--- src/rtl/systolic_edge_feeder_if.sv ---
// Handshake and edge bus for systolic_edge_feeder.
// FEEDER_STALL_CNT_EN adds the stall_cnt observation signal.
interface systolic_edge_feeder_if #(
  parameter int ROWS    = 4,
  parameter int COLS    = 4,
  parameter int WIDTH_A = 16,
  parameter int WIDTH_B = 16,
  parameter int KW      = 8
);
  logic                      start;
  logic [KW-1:0]             k_len;
  logic                      in_valid;
  logic                      in_ready;
  logic [ROWS*WIDTH_A-1:0]   in_a;
  logic [COLS*WIDTH_B-1:0]   in_b;
  logic [ROWS*WIDTH_A-1:0]   out_west;
  logic [COLS*WIDTH_B-1:0]   out_north;
  logic                      busy;
  logic                      tile_done;
`ifdef FEEDER_STALL_CNT_EN
  logic [15:0]               stall_cnt;
`endif

  modport master (
    output start, k_len, in_valid, in_a, in_b,
    input  in_ready, out_west, out_north, busy, tile_done
`ifdef FEEDER_STALL_CNT_EN
    , input stall_cnt
`endif
  );

  modport slave (
    input  start, k_len, in_valid, in_a, in_b,
    output in_ready, out_west, out_north, busy, tile_done
`ifdef FEEDER_STALL_CNT_EN
    , output stall_cnt
`endif
  );
endinterface

--- src/rtl/systolic_edge_feeder.sv ---
// West/north edge feeder for a ROWS x COLS systolic array: diagonal skew, zero drain, tile_done pulse.
// Optional FEEDER_STALL_CNT_EN adds a saturating count of idle STREAM cycles.
module systolic_edge_feeder #(
  parameter int ROWS        = 4,
  parameter int COLS        = 4,
  parameter int WIDTH_A     = 16,
  parameter int WIDTH_B     = 16,
  parameter int KW          = 8,
  parameter int EXTRA_DRAIN = 2
) (
  input  logic                   clk,
  input  logic                   rst_n,
  systolic_edge_feeder_if.slave  bus
);

  localparam int DRAIN_LEN = ROWS + COLS - 1 + EXTRA_DRAIN;
  localparam int DW        = (DRAIN_LEN > 1) ? $clog2(DRAIN_LEN) : 1;

  typedef enum logic [1:0] {
    S_IDLE,
    S_STREAM,
    S_DRAIN,
    S_DONE
  } state_e;

  state_e        state_q, state_d;
  logic [KW-1:0] k_len_q, k_len_d;
  logic [KW-1:0] k_cnt_q, k_cnt_d;
  logic [DW-1:0] d_cnt_q, d_cnt_d;
  logic          in_ready;
  logic          busy;
  logic          tile_done;
  logic          accept;

  assign accept = bus.in_valid && in_ready;

  always_ff @(posedge clk) begin
    if (!rst_n) begin
      state_q <= S_IDLE;
      k_len_q <= '0;
      k_cnt_q <= '0;
      d_cnt_q <= '0;
    end else begin
      state_q <= state_d;
      k_len_q <= k_len_d;
      k_cnt_q <= k_cnt_d;
      d_cnt_q <= d_cnt_d;
    end
  end

  always_comb begin
    state_d   = state_q;
    k_len_d   = k_len_q;
    k_cnt_d   = k_cnt_q;
    d_cnt_d   = d_cnt_q;
    in_ready  = 1'b0;
    busy      = 1'b1;
    tile_done = 1'b0;
    unique case (state_q)
      S_IDLE: begin
        busy = 1'b0;
        if (bus.start) begin
          k_len_d = bus.k_len;
          k_cnt_d = '0;
          d_cnt_d = '0;
          state_d = (bus.k_len != '0) ? S_STREAM : S_DRAIN;
        end
      end
      S_STREAM: begin
        in_ready = 1'b1;
        if (accept) begin
          k_cnt_d = k_cnt_q + KW'(1);
          if (k_cnt_q == k_len_q - KW'(1)) begin
            d_cnt_d = '0;
            state_d = S_DRAIN;
          end
        end
      end
      S_DRAIN: begin
        d_cnt_d = d_cnt_q + DW'(1);
        if (d_cnt_q == DW'(DRAIN_LEN - 1)) begin
          state_d = S_DONE;
        end
      end
      S_DONE: begin
        tile_done = 1'b1;
        state_d   = S_IDLE;
      end
      default: state_d = S_IDLE;
    endcase
  end

  assign bus.in_ready  = in_ready;
  assign bus.busy      = busy;
  assign bus.tile_done = tile_done;

  // Lane i is i+1 stages deep; a non-accept cycle shifts a zero bubble in on both edges alike.
  for (genvar i = 0; i < ROWS; i++) begin : g_west
    localparam int DEPTH = i + 1;
    logic [DEPTH*WIDTH_A-1:0] sr_q;
    logic [WIDTH_A-1:0]       inj;

    assign inj = accept ? bus.in_a[i*WIDTH_A +: WIDTH_A] : '0;

    if (DEPTH == 1) begin : g_d1
      always_ff @(posedge clk) begin
        if (!rst_n) sr_q <= '0;
        else        sr_q <= inj;
      end
    end else begin : g_dn
      always_ff @(posedge clk) begin
        if (!rst_n) sr_q <= '0;
        else        sr_q <= {sr_q[(DEPTH-1)*WIDTH_A-1:0], inj};
      end
    end

    assign bus.out_west[i*WIDTH_A +: WIDTH_A] = sr_q[DEPTH*WIDTH_A-1 -: WIDTH_A];
  end

  for (genvar j = 0; j < COLS; j++) begin : g_north
    localparam int DEPTH = j + 1;
    logic [DEPTH*WIDTH_B-1:0] sr_q;
    logic [WIDTH_B-1:0]       inj;

    assign inj = accept ? bus.in_b[j*WIDTH_B +: WIDTH_B] : '0;

    if (DEPTH == 1) begin : g_d1
      always_ff @(posedge clk) begin
        if (!rst_n) sr_q <= '0;
        else        sr_q <= inj;
      end
    end else begin : g_dn
      always_ff @(posedge clk) begin
        if (!rst_n) sr_q <= '0;
        else        sr_q <= {sr_q[(DEPTH-1)*WIDTH_B-1:0], inj};
      end
    end

    assign bus.out_north[j*WIDTH_B +: WIDTH_B] = sr_q[DEPTH*WIDTH_B-1 -: WIDTH_B];
  end

`ifdef FEEDER_STALL_CNT_EN
  logic [15:0] stall_q, stall_d;

  always_comb begin
    stall_d = stall_q;
    if (state_q == S_IDLE && bus.start) begin
      stall_d = '0;
    end else if (state_q == S_STREAM && !bus.in_valid && stall_q != '1) begin
      stall_d = stall_q + 16'd1;
    end
  end

  always_ff @(posedge clk) begin
    if (!rst_n) stall_q <= '0;
    else        stall_q <= stall_d;
  end

  assign bus.stall_cnt = stall_q;
`endif

endmodule

--- src/flat_wrapper.sv ---
// flat-port wrapper written by rule: the top's interface ports become plain ports
module systolic_edge_feeder_flat 
#(
  parameter int ROWS        = 4,
  parameter int COLS        = 4,
  parameter int WIDTH_A     = 16,
  parameter int WIDTH_B     = 16,
  parameter int KW          = 8,
  parameter int EXTRA_DRAIN = 2
)
  (clk, rst_n, bus_start, bus_k_len, bus_in_valid, bus_in_a, bus_in_b, bus_in_ready, bus_out_west, bus_out_north, bus_busy, bus_tile_done);
  systolic_edge_feeder_if #(.ROWS(ROWS), .COLS(COLS), .WIDTH_A(WIDTH_A), .WIDTH_B(WIDTH_B), .KW(KW)) bus_i ();
  input  logic clk;
  input  logic rst_n;
  input wire logic [$bits(bus_i.start)-1:0] bus_start;
  input wire logic [$bits(bus_i.k_len)-1:0] bus_k_len;
  input wire logic [$bits(bus_i.in_valid)-1:0] bus_in_valid;
  input wire logic [$bits(bus_i.in_a)-1:0] bus_in_a;
  input wire logic [$bits(bus_i.in_b)-1:0] bus_in_b;
  output wire logic [$bits(bus_i.in_ready)-1:0] bus_in_ready;
  output wire logic [$bits(bus_i.out_west)-1:0] bus_out_west;
  output wire logic [$bits(bus_i.out_north)-1:0] bus_out_north;
  output wire logic [$bits(bus_i.busy)-1:0] bus_busy;
  output wire logic [$bits(bus_i.tile_done)-1:0] bus_tile_done;
  assign bus_i.start = bus_start;
  assign bus_i.k_len = bus_k_len;
  assign bus_i.in_valid = bus_in_valid;
  assign bus_i.in_a = bus_in_a;
  assign bus_i.in_b = bus_in_b;
  assign bus_in_ready = bus_i.in_ready;
  assign bus_out_west = bus_i.out_west;
  assign bus_out_north = bus_i.out_north;
  assign bus_busy = bus_i.busy;
  assign bus_tile_done = bus_i.tile_done;
  systolic_edge_feeder #(.ROWS(ROWS), .COLS(COLS), .WIDTH_A(WIDTH_A), .WIDTH_B(WIDTH_B), .KW(KW), .EXTRA_DRAIN(EXTRA_DRAIN)) u_core (.clk(clk), .rst_n(rst_n), .bus(bus_i));
endmodule
--- config.mk ---
export PLATFORM = ihp-sg13g2
export DESIGN_NAME = systolic_edge_feeder_flat
export DESIGN_NICKNAME = d
export VERILOG_FILES = /design/src/rtl/systolic_edge_feeder_if.sv /design/src/rtl/systolic_edge_feeder.sv /design/src/flat_wrapper.sv
export SDC_FILE = /design/constraint.sdc
export NUM_CORES = 1
export LEC_CHECK = 0
export BUFFER_PORTS_ARGS = -buffer_cell sg13g2_buf_2
export CAP_MARGIN = 10
export CORE_MARGIN = 20
export CORE_UTILIZATION = 58
export CTS_CLUSTER_SIZE = 6
export DETAILED_ROUTE_END_ITERATION = 16
export PLACE_DENSITY_LB_ADDON = 0.2
export SLEW_MARGIN = 15
export SYNTH_ARGS = -nofsm -noshare
export SYNTH_HDL_FRONTEND = slang
export SYNTH_SLANG_ARGS = --single-unit
--- constraint.sdc ---
create_clock -name clk -period 1.8 [get_ports clk]
set_input_delay 0.36 -clock clk [delete_from_list [all_inputs] [get_ports clk]]
set_output_delay 0.36 -clock clk [all_outputs]
set_load 0.05 [all_outputs]
==> results of run 1 <==
-- synth_stat cells --
master / instances
sg13g2_nor4_2: 3
sg13g2_nand2_1: 7
sg13g2_buf_2: 2
sg13g2_mux2_1: 10
sg13g2_a221oi_1: 1
sg13g2_nor2b_1: 5
sg13g2_nor4_1: 4
sg13g2_inv_1: 7
sg13g2_xor2_1: 4
sg13g2_dfrbpq_1: 342
sg13g2_nand4_1: 1
sg13g2_nand3_1: 4
sg13g2_buf_16: 1
sg13g2_a21oi_1: 5
sg13g2_or4_2: 1
sg13g2_nand2b_1: 2
sg13g2_nor2_1: 14
sg13g2_a21o_1: 4
sg13g2_nor3_1: 10
sg13g2_or2_2: 1
sg13g2_buf_4: 2
sg13g2_buf_8: 16
sg13g2_and3_1: 4
sg13g2_nor2b_2: 1
sg13g2_o21ai_1: 6
sg13g2_a22oi_1: 5
sg13g2_buf_1: 118
sg13g2_and4_1: 2
sg13g2_inv_2: 1
sg13g2_xnor2_1: 6
sg13g2_tiehi: 1
sg13g2_mux2_2: 3
sg13g2_and2_1: 331
-- cells by family after synthesis --
family | Yosys count | share of synthesized area [%]
buffers and inverters | 147 | 6.14
muxes | 13 | 1.08
and+or+nand+nor | 390 | 16.1
DFF | 342 | 75.0
other | 1 | 0.0325
AOI/OAI and AO/OA | 21 | 0.983
xor gates and xnor gates | 10 | 0.650
-- area by class of cell --
cell class	instances	area share (%)
Clock buffer	81	12.2
Timing Repair Buffer	331	9.65
Sequential cell	342	55.8
Inverter	8	0.151
Tie cell	342	8.27
Multi-Input combinational cell	434	14.0
-- sequential cells by signal (all words and copies together) (netlist names) --
signal / flops
u_core.k_len_q: 8
u_core.state_q: 2
u_core.d_cnt_q: 4
u_core.g_north.sr_q: 160
u_core.g_west.sr_q: 160
u_core.k_cnt_q: 8
-- metrics by stage --
stage | hold slack [ns] | setup slack [ns]
6_report | 0.116 | 0.356
5_1_grt | 0.0596 | 0.241
4_1_cts | 0.0815 | 0.321
3_5_place_dp | 0.251 | 0.300
3_3_place_gp | 0.249 | 0.354
2_1_floorplan | 0.249 | 0.593
-- path summary, 6_finish.rpt --
check	startpoint	slack (ns)	end	cells past startpoint
setup / recovery	u_core.state_q[0]	0.36	bus_busy	4
hold / removal	bus_in_a[3]	0.12	u_core.g_west[0].sr_q[3]	2
setup reg to reg	u_core.state_q[1]	0.42	u_core.g_west[0].sr_q[5]	7
hold reg to reg	u_core.g_west[2].sr_q[30]	0.25	u_core.g_west[2].sr_q[46]	1
-- cell usage in the layout, fill, tap and decap left out, drive strengths merged --
cell,count
or2,1
and3,4
nor4,7
a22oi,5
and2,331
inv,8
nor2,14
and4,2
a221oi,1
nand2b,2
buf,412
nor2b,6
nand4,1
xor2,4
xnor2,6
nor3,10
a21oi,5
o21ai,6
tiehi,342
dfrbpq,342
nand3,4
or4,1
nand2,7
mux2,13
a21o,4
-- power groups by stage --
stage                     registers (mW)  clock network (mW)  logic, mW
final                               10.5                8.98      0.549
after global routing                10.5                9.36      0.611
after CTS                           10.5                9.07      0.536
after detailed placement            10.6                   0      0.530
after global placement              10.6                   0      0.523
after floorplan                     10.6                   0      0.349
-- layer usage --
metal	routed length, um	up-vias	global-route usage (%)
Metal1	-	3963	-
Metal2	21400	2728	23.2
Metal3	13900	88	12.3
Metal4	609	0	0
Metal5	0	-	0
==> impl_summary.md, run 1 <==
Route
Dividing the detail-routed wire length by the instance count gives 23.3 um. For this block, the via count after detailed routing is 6779. In this run the remaining antenna-violating nets after routing total 0.

The number of search-and-repair iterations in the first detailed-routing pass is 4. After the first detailed-routing iteration, the DRC count stood at 296. The wire length after detailed routing is ~36000 um.

The final routed DRC violation total is 0. After detailed routing, the number of vias per cell comes to 4.41.

Setup path
The worst path required time is around 1.4 ns. Traced cell by cell, the critical path runs through buf_1 -> nor2_1 -> inv_1 -> buf_2. The top cell family by delay on the critical path is buffers and inverters. On the worst path, the slowest cell contributes a delay of around 0.17 ns. The peak fanout along the critical path is 8.

Data arrives at the worst endpoint at 1.08 ns. The cell with the largest stage delay on the worst path is sg13g2_dfrbpq_1. The worst setup path is launched from a register. The critical setup path kind is reg -> out. STA classifies the critical path endpoint as an output port. Together, buffers and inverters on the worst path number 3.

Power
The combinational fraction of design power is 2.7%. Per report_power, the sequential group accounts for 52.5% of the total. The maximum resistive drop on vdd is 0.00724 V.

For this design the static power due to leakage is 744 nW. For this design the total switching power over the nets is 2.87 mW. Net switching is between 10 and 15% of the power. The cell-internal power is 17.2 mW. Per report_power, the clock group accounts for 44.8% of the total. The completed layout was analyzed and its total power is 20.0 mW. For this design the ratio of total power to cell area is 668 mW/mm^2.

Logic synthesis
In this run the mean area of a mapped cell was 24.2 sq um. The count of synthesis-stage warnings from yosys is 1. Sorting the synthesized cells by area gives the leading types as sg13g2_dfrbpq_1 75%, sg13g2_and2_1 13%, sg13g2_buf_1 3.8%, sg13g2_buf_8 1.7%, sg13g2_mux2_1 0.81%. The count of mapped cells out of synthesis is 924. The flip-flop and latch count after synthesis is approximately 340. Synthesis instantiated 33 different standard cells from the library.

The proportion of synthesized chip area in sequential cells is 75.0%. After synthesis, the largest area contributor takes up 75.0% of total cell area. Summing every instance area after synthesis gives 0.0223 sq mm. The biggest area contributor in the post-synthesis netlist is sg13g2_dfrbpq_1.

Outcome
The flow ran to the end, but the final reports show violations. The final reports fail on max-fanout violations.

Timing
The hold violation total from the final report is 0. Across the routed clock network, the largest skew measured is 0.0164 ns. The worst pin sits at a relative slew slack of 88.4%. The part of the cycle the worst path needs is 80.2%. The number of setup violations in the final report is 0. The final count of pins violating max slew came to 0. After layout, the minimum clock period comes to 1.44 ns. The final setup TNS is 0 ns. The maximum clock frequency is 0.692 GHz. The number of max-fanout violations in the final report is 1. Setup repair after global routing left no endpoint under its margin. At the pin with the least slew margin, the transition time is 0.292 ns.

Die
The die covers 0.0558 sq mm. For this configuration, the core starts out at a cell density of 59.1%. The core region area is around 0.038 sq mm. The number of rows in the core area is 51. In this run the vertical extent of the chip is 236 um. The width of the die is 236 um. Across the placement rows, the number of tap cells is 0.

The total I/O pin count is 271.

Finish
The multi-input gate area in the final layout is 0.00419 sq mm. At the end of the flow, the number of nets in the layout was approximately 1700. The filler cell count in the final layout is about 1300. The number of antenna diodes in the final layout is 0. The final non-filler cell area is 0.0300 sq mm.

At the end of the flow the core is filled with cells to 79.5%. Of the cells placed in the final design, the portion with a size suffix greater than 1 is roughly a quarter. The register area is 0.0168 sq mm. The post-synthesis to final-layout area growth is 34.5%.

The finished layout holds 1538 standard cells, fillers aside.

Global route
Global routing consumed, over all layers together, 8.57% of the routing resources. The via count of the first global-routing pass is 7206. The final global-route overflow total is 0.

The number of antenna violations at the first check in global routing is 0. The largest net degree at the start of global routing is 17. The global-route wire length before repair is between 50000 and 60000 um.

Placement
After legalization and detailed placement, the total HPWL measured 26700 um. The cell total after placement is 1457. The count of buffers from port buffering is 270. The placed instances occupy a cell area of between 0.02 and 0.03 sq mm. Routability-driven placement finished with a final weighted congestion of around 0.61.

Clocking
After clock tree synthesis, the setup repair step added 0 buffers. Clock tree synthesis inserted a total of 74 buffers. The latest clock arrival within the worst-skew pair is roughly 0.39 ns.

The clock passes through at most 3 buffers. The clock input transition at the sequential cells of the worst setup and hold paths is 0.02 ns. After clock tree synthesis, the flow added hold-fix buffers numbering 0. The buffer type at the clock tree root is sg13g2_buf_8. The H-tree was split into 4 levels. TritonCTS built the clock tree. The clock drives 342 sinks. The number of resized instances in the post-cts repair step is 0.

Run
The tool flagged a number of max-cap violations equal to 0.

Worst hold path
The path class of the lowest-slack min-delay path is in -> reg.
(Power assumes the default switching activity.)
==> run 2, diff against run 1 <==
--- a/config.mk
+++ b/config.mk
@@ -8,7 +8,7 @@
 export BUFFER_PORTS_ARGS = -buffer_cell sg13g2_buf_2
 export CAP_MARGIN = 10
 export CORE_MARGIN = 20
-export CORE_UTILIZATION = 58
+export CORE_UTILIZATION = 54
 export CTS_CLUSTER_SIZE = 6
 export DETAILED_ROUTE_END_ITERATION = 16
 export PLACE_DENSITY_LB_ADDON = 0.2
==> constraint.sdc (replaced) <==
create_clock -name clk -period 1.4 [get_ports clk]
set_input_delay 0.28 -clock clk [delete_from_list [all_inputs] [get_ports clk]]
set_output_delay 0.28 -clock clk [all_outputs]
set_load 0.05 [all_outputs]
==> run 2 against run 1 <==
The flow still finishes with violations (max-fanout violations). Routed wire length down 4.1%. Via count decreased by 1.8%. First-iteration DRC count is 31% lower. Clock power is 28% higher. Critical path type unchanged. Highest routed layer unchanged.
==> impl_summary.md, run 2 (synthesis results as in run 1) <==
Clocking
The TritonCTS clock tree is done (unchanged). The maximum buffer depth of the clock tree is 3 (unchanged). The clock sink count is 342 (unchanged).

The maximum level of the CTS H-tree came to 4 (unchanged). The buffer type at the clock tree root was sg13g2_buf_8 (unchanged). The latest clock arrival within the worst-skew pair was 0.38 ns (was 0.39 ns).

The clock input transition at the sequential cells of the worst setup and hold paths is 0.02 ns (about the same). The total CTS buffers was 74 (unchanged).

Die
The width of the die was 243 um (was 236 um). The total I/O pin count is 271 (unchanged). The number of rows in the core area is 53 (was 51).

The number of tap cells added at floorplan is 0 (unchanged). The vertical die dimension is 243 um (was 236 um). The core region area is 0.0407 sq mm (was 0.0378 sq mm). The initial core utilization came to 54.9% (was 59.1%). The die outline area came to 0.0592 sq mm (was 0.0558 sq mm).

Timing
The number of max-fanout violations in the final report is 1 (unchanged). Setup repair after global routing missed its margin: false (unchanged). Counting I/O delays and the setup requirement, the final critical path takes 1.30 ns. The worst-case hold slack is 0.0437 ns (was 0.116 ns). After layout, the worst path uses 92.7% of the clock period. The relative slew slack came to 88.5% (was 88.4%). The hold violation total from the final report was 0 (unchanged).

The final count of pins violating max slew was 0 (unchanged). The maximum clock frequency is 0.771 GHz. The number of setup violations in the final report came to 0 (unchanged). The worst clock skew is 0.00456 ns (was 0.0164 ns). The slew at the pin with the worst max-slew slack is 0.288 ns (was 0.292 ns). The final setup TNS is 0 ns (unchanged).

Global route
The largest net degree at the start of global routing was 17 (unchanged). The fraction of Metal3 tracks used by global routing was 11.2% (was 12.3%). The global router's overall resource usage was 7.63% (was 8.57%).

The Metal2 layer usage reported by global route came to 20.3% (was 23.2%). The most crowded layer after global routing is Metal2 (unchanged). The final global-route overflow total is 0 (unchanged). The global-route wire length before repair came to 50600 um (was 53500 um). The number of antenna violations at the first check in global routing is 0 (unchanged). The global routing Metal4 resource utilization is 0.0596% (was 0%). The via count of the first global-routing pass is 6913 (was 7206).

Setup path
The data arrival at the endpoint of the critical path is 1.02 ns (was 1.08 ns). The worst path required time came to 1.12 ns (was 1.44 ns). The cell with the largest stage delay on the worst path is sg13g2_dfrbpq_1 (unchanged). The critical setup path kind is reg -> out (unchanged).

Critical Path, Cell by Cell: inv_1 -> nor2_1 -> buf_2 (was buf_1 -> nor2_1 -> inv_1 -> buf_2). The peak fanout along the critical path is 8 (unchanged). The count of buffer and inverter cells on the critical path is 2 (was 3). The endpoint class of the critical path is an output port (unchanged). The nature of the critical path startpoint is a register (unchanged). The top cell family by delay on the critical path is buffers and inverters (unchanged). The maximum cell stage delay along the critical path came to 0.26 ns (was 0.17 ns).

Route
The final routed DRC violation total is 0 (unchanged). The number of violations reported at the end of detailed-routing iteration 0 is 204 (was 296). The number of vias per cell after detailed routing is 4.31 (was 4.41).

The average wire per standard cell came to 22.3 um (was 23.3 um). The wire length after detailed routing is 34400 um (was 35900 um). The post-detailed-route count of antenna-violating nets is 0 (unchanged). The total number of vias was 6658 (was 6779).

The number of search-and-repair iterations in the first detailed-routing pass was 4 (unchanged).

Outcome
Result of the run: finished, violations left (unchanged). Violations in the final reports: max-fanout violations (unchanged).

Finish
The share of layout cells above drive strength 1 is 24.0% (was 23.6%). Registers with the most flip-flops: u_core.g_north.sr_q (160), u_core.g_west.sr_q (160) (unchanged). The post-synthesis to final-layout area growth is 35.1% (was 34.5%). The final net count is 1678 (was 1673). Most used cells in the layout excluding fill and tap cells: 342 x sg13g2_dfrbpq_1, 342 x sg13g2_tiehi, 331 x sg13g2_and2_1, 274 x sg13g2_buf_2, 80 x sg13g2_buf_16 (was 342 x sg13g2_dfrbpq_1, 342 x sg13g2_tiehi, 331 x sg13g2_and2_1, 272 x sg13g2_buf_2, 80 x sg13g2_buf_16). The diode insertion count for antenna repair is 0 (unchanged).

Placement
The global placement routability congestion is 0.593 (was 0.614). The count of buffers from port buffering came to 270 (unchanged). The HPWL after detailed placement was 26300 um (was 26700 um).

Run
The max capacitance violation total is 0 (unchanged).

Power
The total leakage power came to 910 nW (was 744 nW). The maximum resistive drop on vdd is 0.0109 V (was 0.00724 V). The power per cell area is 854 mW/mm^2 (was 668 mW/mm^2).

Worst hold path
The path class of the lowest-slack min-delay path is in -> reg (unchanged).
[run 2: cell types whose count changed in the layout (fill, tap and decap cells not counted)]
cell,before,now
sg13g2_buf_1,59,55
sg13g2_buf_8,1,5
sg13g2_buf_2,272,274
sg13g2_dlygate4sd3_1,0,2
sg13g2_buf_4,0,1
sg13g2_nor2_1,14,13
sg13g2_nor2_2,0,1
[run 2: area by class of cell]
cell class | instances | area [sq um]
Inverter | 8 | 45.4
Sequential cell | 342 | 16800
Multi-Input combinational cell | 434 | 4190
Timing Repair Buffer | 336 | 3030
Clock buffer | 81 | 3650
Tie cell | 342 | 2480
Fill cell | 1595 | 10500
[run 2: per-stage QoR]
| stage | util (%) | total power, mW | instance area [sq um] | std cells | setup slack [ns] |
|---|---|---|---|---|---|
| 5_1_grt | 74.1 | 26.3 | 30200 | 1543 | 0.00122 |
| 3_3_place_gp | 65.1 | 14.3 | 26500 | 1460 | 0.0925 |
| 4_1_cts | 74.0 | 25.9 | 30100 | 1541 | 0.0200 |
| 2_1_floorplan | - | 14.1 | 24800 | 1265 | 0.193 |
| 6_report | 74.1 | 25.8 | 30200 | 1543 | 0.102 |
| 3_5_place_dp | 65.1 | 14.3 | 26500 | 1460 | 0.0671 |
[run 2: power breakdown]
group / switching [mW] / internal, mW
logic: 0.425 / 0.292
clock network: 3.19 / 8.32
registers: 0.0412 / 13.5
total: 3.66 / 22.1
[run 2: layer usage]
layer,wire length [um],vias to the layer above
Metal1,-,3981
Metal2,20300,2631
Metal3,13700,46
Metal4,341,0
Metal5,0,-
[run 2: path summary, 6_finish.rpt]
kind	startpoint	end	slack, ns	cells past startpoint
max	u_core.state_q[1]	bus_tile_done	0.10	3
min	bus_in_a[15]	u_core.g_west[0].sr_q[15]	0.04	2
max reg2reg	u_core.k_len_q[0]	u_core.state_q[1]	0.12	5
min reg2reg	u_core.g_north[3].sr_q[30]	u_core.g_north[3].sr_q[46]	0.26	1
[run 2: timing repair]
action / CTS / global route
endpoints found under the setup margin: 0 / 10
setup buffers: 0 / 0
gates resized for setup: 0 / 3
endpoints found under the hold margin: 0 / 2
hold buffers: 0 / 2
==> run 3, diff against run 2 <==
--- a/config.mk
+++ b/config.mk
@@ -7,10 +7,11 @@
 export LEC_CHECK = 0
 export BUFFER_PORTS_ARGS = -buffer_cell sg13g2_buf_2
 export CAP_MARGIN = 10
-export CORE_MARGIN = 20
+export CORE_MARGIN = 17
 export CORE_UTILIZATION = 54
 export CTS_CLUSTER_SIZE = 6
 export DETAILED_ROUTE_END_ITERATION = 16
+export MAX_ROUTING_LAYER = Metal4
 export PLACE_DENSITY_LB_ADDON = 0.2
 export SLEW_MARGIN = 15
 export SYNTH_ARGS = -nofsm -noshare
==> run 3 against run 2 <==
The run still ends with max-fanout violations unresolved. Hold slack worse by 0.0028 ns. Sequential cell count unchanged. Core utilization up 2.1 points. First-iteration DRC count up 82%. Maximum frequency down 1.5%.
==> impl_summary.md, run 3 (synthesis results as in run 1) <==
Die
The number of rows in the core area is 53 (unchanged). The vertical die dimension came to 237 um (was 243 um). The core region area came to 0.0407 sq mm (unchanged). The width of the die is 237 um (was 243 um).

The die outline area is 0.0563 sq mm (was 0.0592 sq mm). The number of tap cells added at floorplan is 0 (unchanged). The initial core utilization was 54.9% (unchanged).

The total I/O pin count came to 271 (unchanged).

Clocking
The total setup buffers inserted after CTS is 0 (unchanged). The maximum level of the CTS H-tree is 4 (unchanged). The latest clock arrival within the worst-skew pair is 0.39 ns (was 0.38 ns). The maximum buffer depth of the clock tree is 3 (unchanged).

The buffer type at the clock tree root is sg13g2_buf_8 (unchanged). The clock sink count is 342 (unchanged). The clock input transition at the sequential cells of the worst setup and hold paths is 0.02 ns (about the same).

The total CTS buffers is 74 (unchanged). The TritonCTS clock tree was done (unchanged).

Setup path
The critical setup path kind is reg -> reg (was reg -> out). The worst setup slack for register-to-register paths was 0.08 ns (was 0.12 ns). The logic depth of the worst setup path including buffers is 7 (was 3). The data arrival at the endpoint of the critical path is 1.59 ns (was 1.02 ns). The cell with the largest stage delay on the worst path is sg13g2_dfrbpq_1 (unchanged).

The start of the worst register-to-register path is u_core.state_q[1] (was u_core.k_len_q[0]). The start point of the critical path is u_core.state_q[1] (unchanged). By instance count, the cell type seen most on the critical path is sg13g2_and2_1. The endpoint of the most critical setup path is u_core.g_north[1].sr_q[13] (was bus_tile_done). The length in cells of the worst reg-to-reg path came to 7 (was 5). Critical Path, Cell by Cell: nor2b_2 -> and2_1 -> and2_1 -> buf_8 -> buf_1 -> buf_1 -> and2_1 (was inv_1 -> nor2_1 -> buf_2). The peak fanout along the critical path is 8 (unchanged).

The reg-to-reg critical path endpoint is u_core.g_north[1].sr_q[13] (was u_core.state_q[1]). The endpoint class of the critical path is a register (was output port). The maximum cell stage delay along the critical path is 0.24 ns (was 0.26 ns). The top cell family by delay on the critical path was simple AND/OR/NAND/NOR gates (was buffers and inverters). The count of buffer and inverter cells on the critical path was 3 (was 2).

The nature of the critical path startpoint is a register (unchanged). The worst path required time came to 1.67 ns (was 1.12 ns).

Finish
The final non-filler cell area is 0.0310 sq mm (was 0.0302 sq mm). The final net count came to 1736 (was 1678). The share of layout cells above drive strength 1 is 23.4% (was 24.0%). The diode insertion count for antenna repair is 0 (unchanged). Registers with the most flip-flops: u_core.g_north.sr_q (160), u_core.g_west.sr_q (160) (unchanged). Most used cells in the layout excluding fill and tap cells: 342 x sg13g2_dfrbpq_1, 342 x sg13g2_tiehi, 331 x sg13g2_and2_1, 279 x sg13g2_buf_2, 80 x sg13g2_buf_16 (was 342 x sg13g2_dfrbpq_1, 342 x sg13g2_tiehi, 331 x sg13g2_and2_1, 274 x sg13g2_buf_2, 80 x sg13g2_buf_16). The post-synthesis to final-layout area growth is 38.9% (was 35.1%).

Timing
The final setup TNS is 0 ns (unchanged). The relative slew slack is 88.6% (was 88.5%). The slew at the pin with the worst max-slew slack is 0.286 ns (was 0.288 ns). The number of setup violations in the final report came to 0 (unchanged). The worst clock skew came to 0.0156 ns (was 0.00456 ns).

The final critical path time including I/O delays and setup is 1.32 ns (was 1.30 ns). The maximum clock frequency was 0.759 GHz (was 0.771 GHz). The part of the cycle the worst path needs was 94.1% (was 92.7%).

The hold violation total from the final report is 0 (unchanged). The final count of pins violating max slew is 0 (unchanged). The number of max-fanout violations in the final report is 1 (unchanged).

Power
The maximum resistive drop on vdd came to 0.0251 V (was 0.0109 V). The overall power consumption is 25.9 mW (was 25.8 mW). The total leakage power is 873 nW (was 910 nW). The power per cell area was 836 mW/mm^2 (was 854 mW/mm^2).

Placement
The HPWL after detailed placement is 26400 um (was 26300 um). The global placement routability congestion was 0.764 (was 0.593). The standard cell area after detailed placement is 0.0265 sq mm (about the same). The count of buffers from port buffering came to 270 (unchanged).

Route
The number of vias per cell after detailed routing is 4.45 (was 4.31). The wire length after detailed routing is 37100 um (was 34400 um). The number of violations reported at the end of detailed-routing iteration 0 is 371 (was 204). The final routed DRC violation total is 0 (unchanged).

The post-detailed-route count of antenna-violating nets came to 0 (unchanged). The average wire per standard cell is 23.2 um (was 22.3 um). The number of search-and-repair iterations in the first detailed-routing pass is 4 (unchanged).

The total number of vias came to 7117 (was 6658).

Global route
The global-route wire length before repair was 52300 um (was 50600 um). The global router's overall resource usage was 11.3% (was 7.63%). The via count of the first global-routing pass is 7370 (was 6913). The final global-route overflow total is 0 (unchanged). The largest net degree at the start of global routing came to 17 (unchanged). The number of antenna violations at the first check in global routing was 0 (unchanged).

Outcome
Violations in the final reports: max-fanout violations (unchanged). Result of the run: finished, violations left (unchanged).

Worst hold path
The path class of the lowest-slack min-delay path is in -> reg (unchanged).

Run
The max capacitance violation total is 0 (unchanged).
## run 3: cell types whose count changed in the layout (fill, tap and decap cells not counted), sizes merged
cell,previous run,this run
buf,415,421
dlygate4sd3,2,54
## run 3: how the worst min path moves through the flow
stage / cells past startpoint / startpoint / end
global route: 2 / bus_in_b[54] / u_core.g_north[3].sr_q[6]
floorplan: 1 / u_core.g_north[1].sr_q[0] / u_core.g_north[1].sr_q[16]
global placement: 1 / u_core.g_north[1].sr_q[11] / u_core.g_north[1].sr_q[27]
detailed placement: 1 / u_core.g_north[1].sr_q[0] / u_core.g_north[1].sr_q[16]
CTS: 2 / bus_in_b[53] / u_core.g_north[3].sr_q[5]
finish: 2 / bus_in_a[24] / u_core.g_west[1].sr_q[8]
## run 3: through the flow
step | utilization (%) | setup WS [ns] | hold WS (ns) | std cells
after floorplan | - | 0.193 | 0.249 | 1265
after global placement | 65.1 | 0.145 | 0.249 | 1466
after detailed placement | 65.1 | 0.0931 | 0.251 | 1466
after CTS | 74.1 | 0.0245 | 0.00692 | 1547
after global routing | 76.2 | -0.0306 | 0.000412 | 1601
final | 76.2 | 0.0819 | 0.0410 | 1601
## run 3: per-layer routing
| layer | vias up | track usage, % | wire, um |
|---|---|---|---|
| Metal2 | 2945 | 20.9 | 21900 |
| Metal3 | 77 | 12.6 | 14600 |
| Metal1 | 4095 | - | - |
| Metal4 | 0 | 0.218 | 548 |
| Metal5 | - | - | 0 |
## run 3: power breakdown
part | switching (mW) | internal, mW
clock network | 3.26 | 8.33
logic | 0.452 | 0.368
registers | 0.0449 | 13.5
total | 3.76 | 22.2
## run 3: cell type report
type / instances / area (sq um)
Sequential cell: 342 / 16800
Fill cell: 1536 / 9660
Multi-Input combinational cell: 434 / 4190
Timing Repair Buffer: 394 / 3890
Clock buffer: 81 / 3650
Tie cell: 342 / 2480
Inverter: 8 / 45.4
## run 3: repair_timing
action	CTS	global route
resized for setup	0	4
endpoints found under the setup margin	0	10
hold buffers	0	54
hold endpoints to repair	0	54
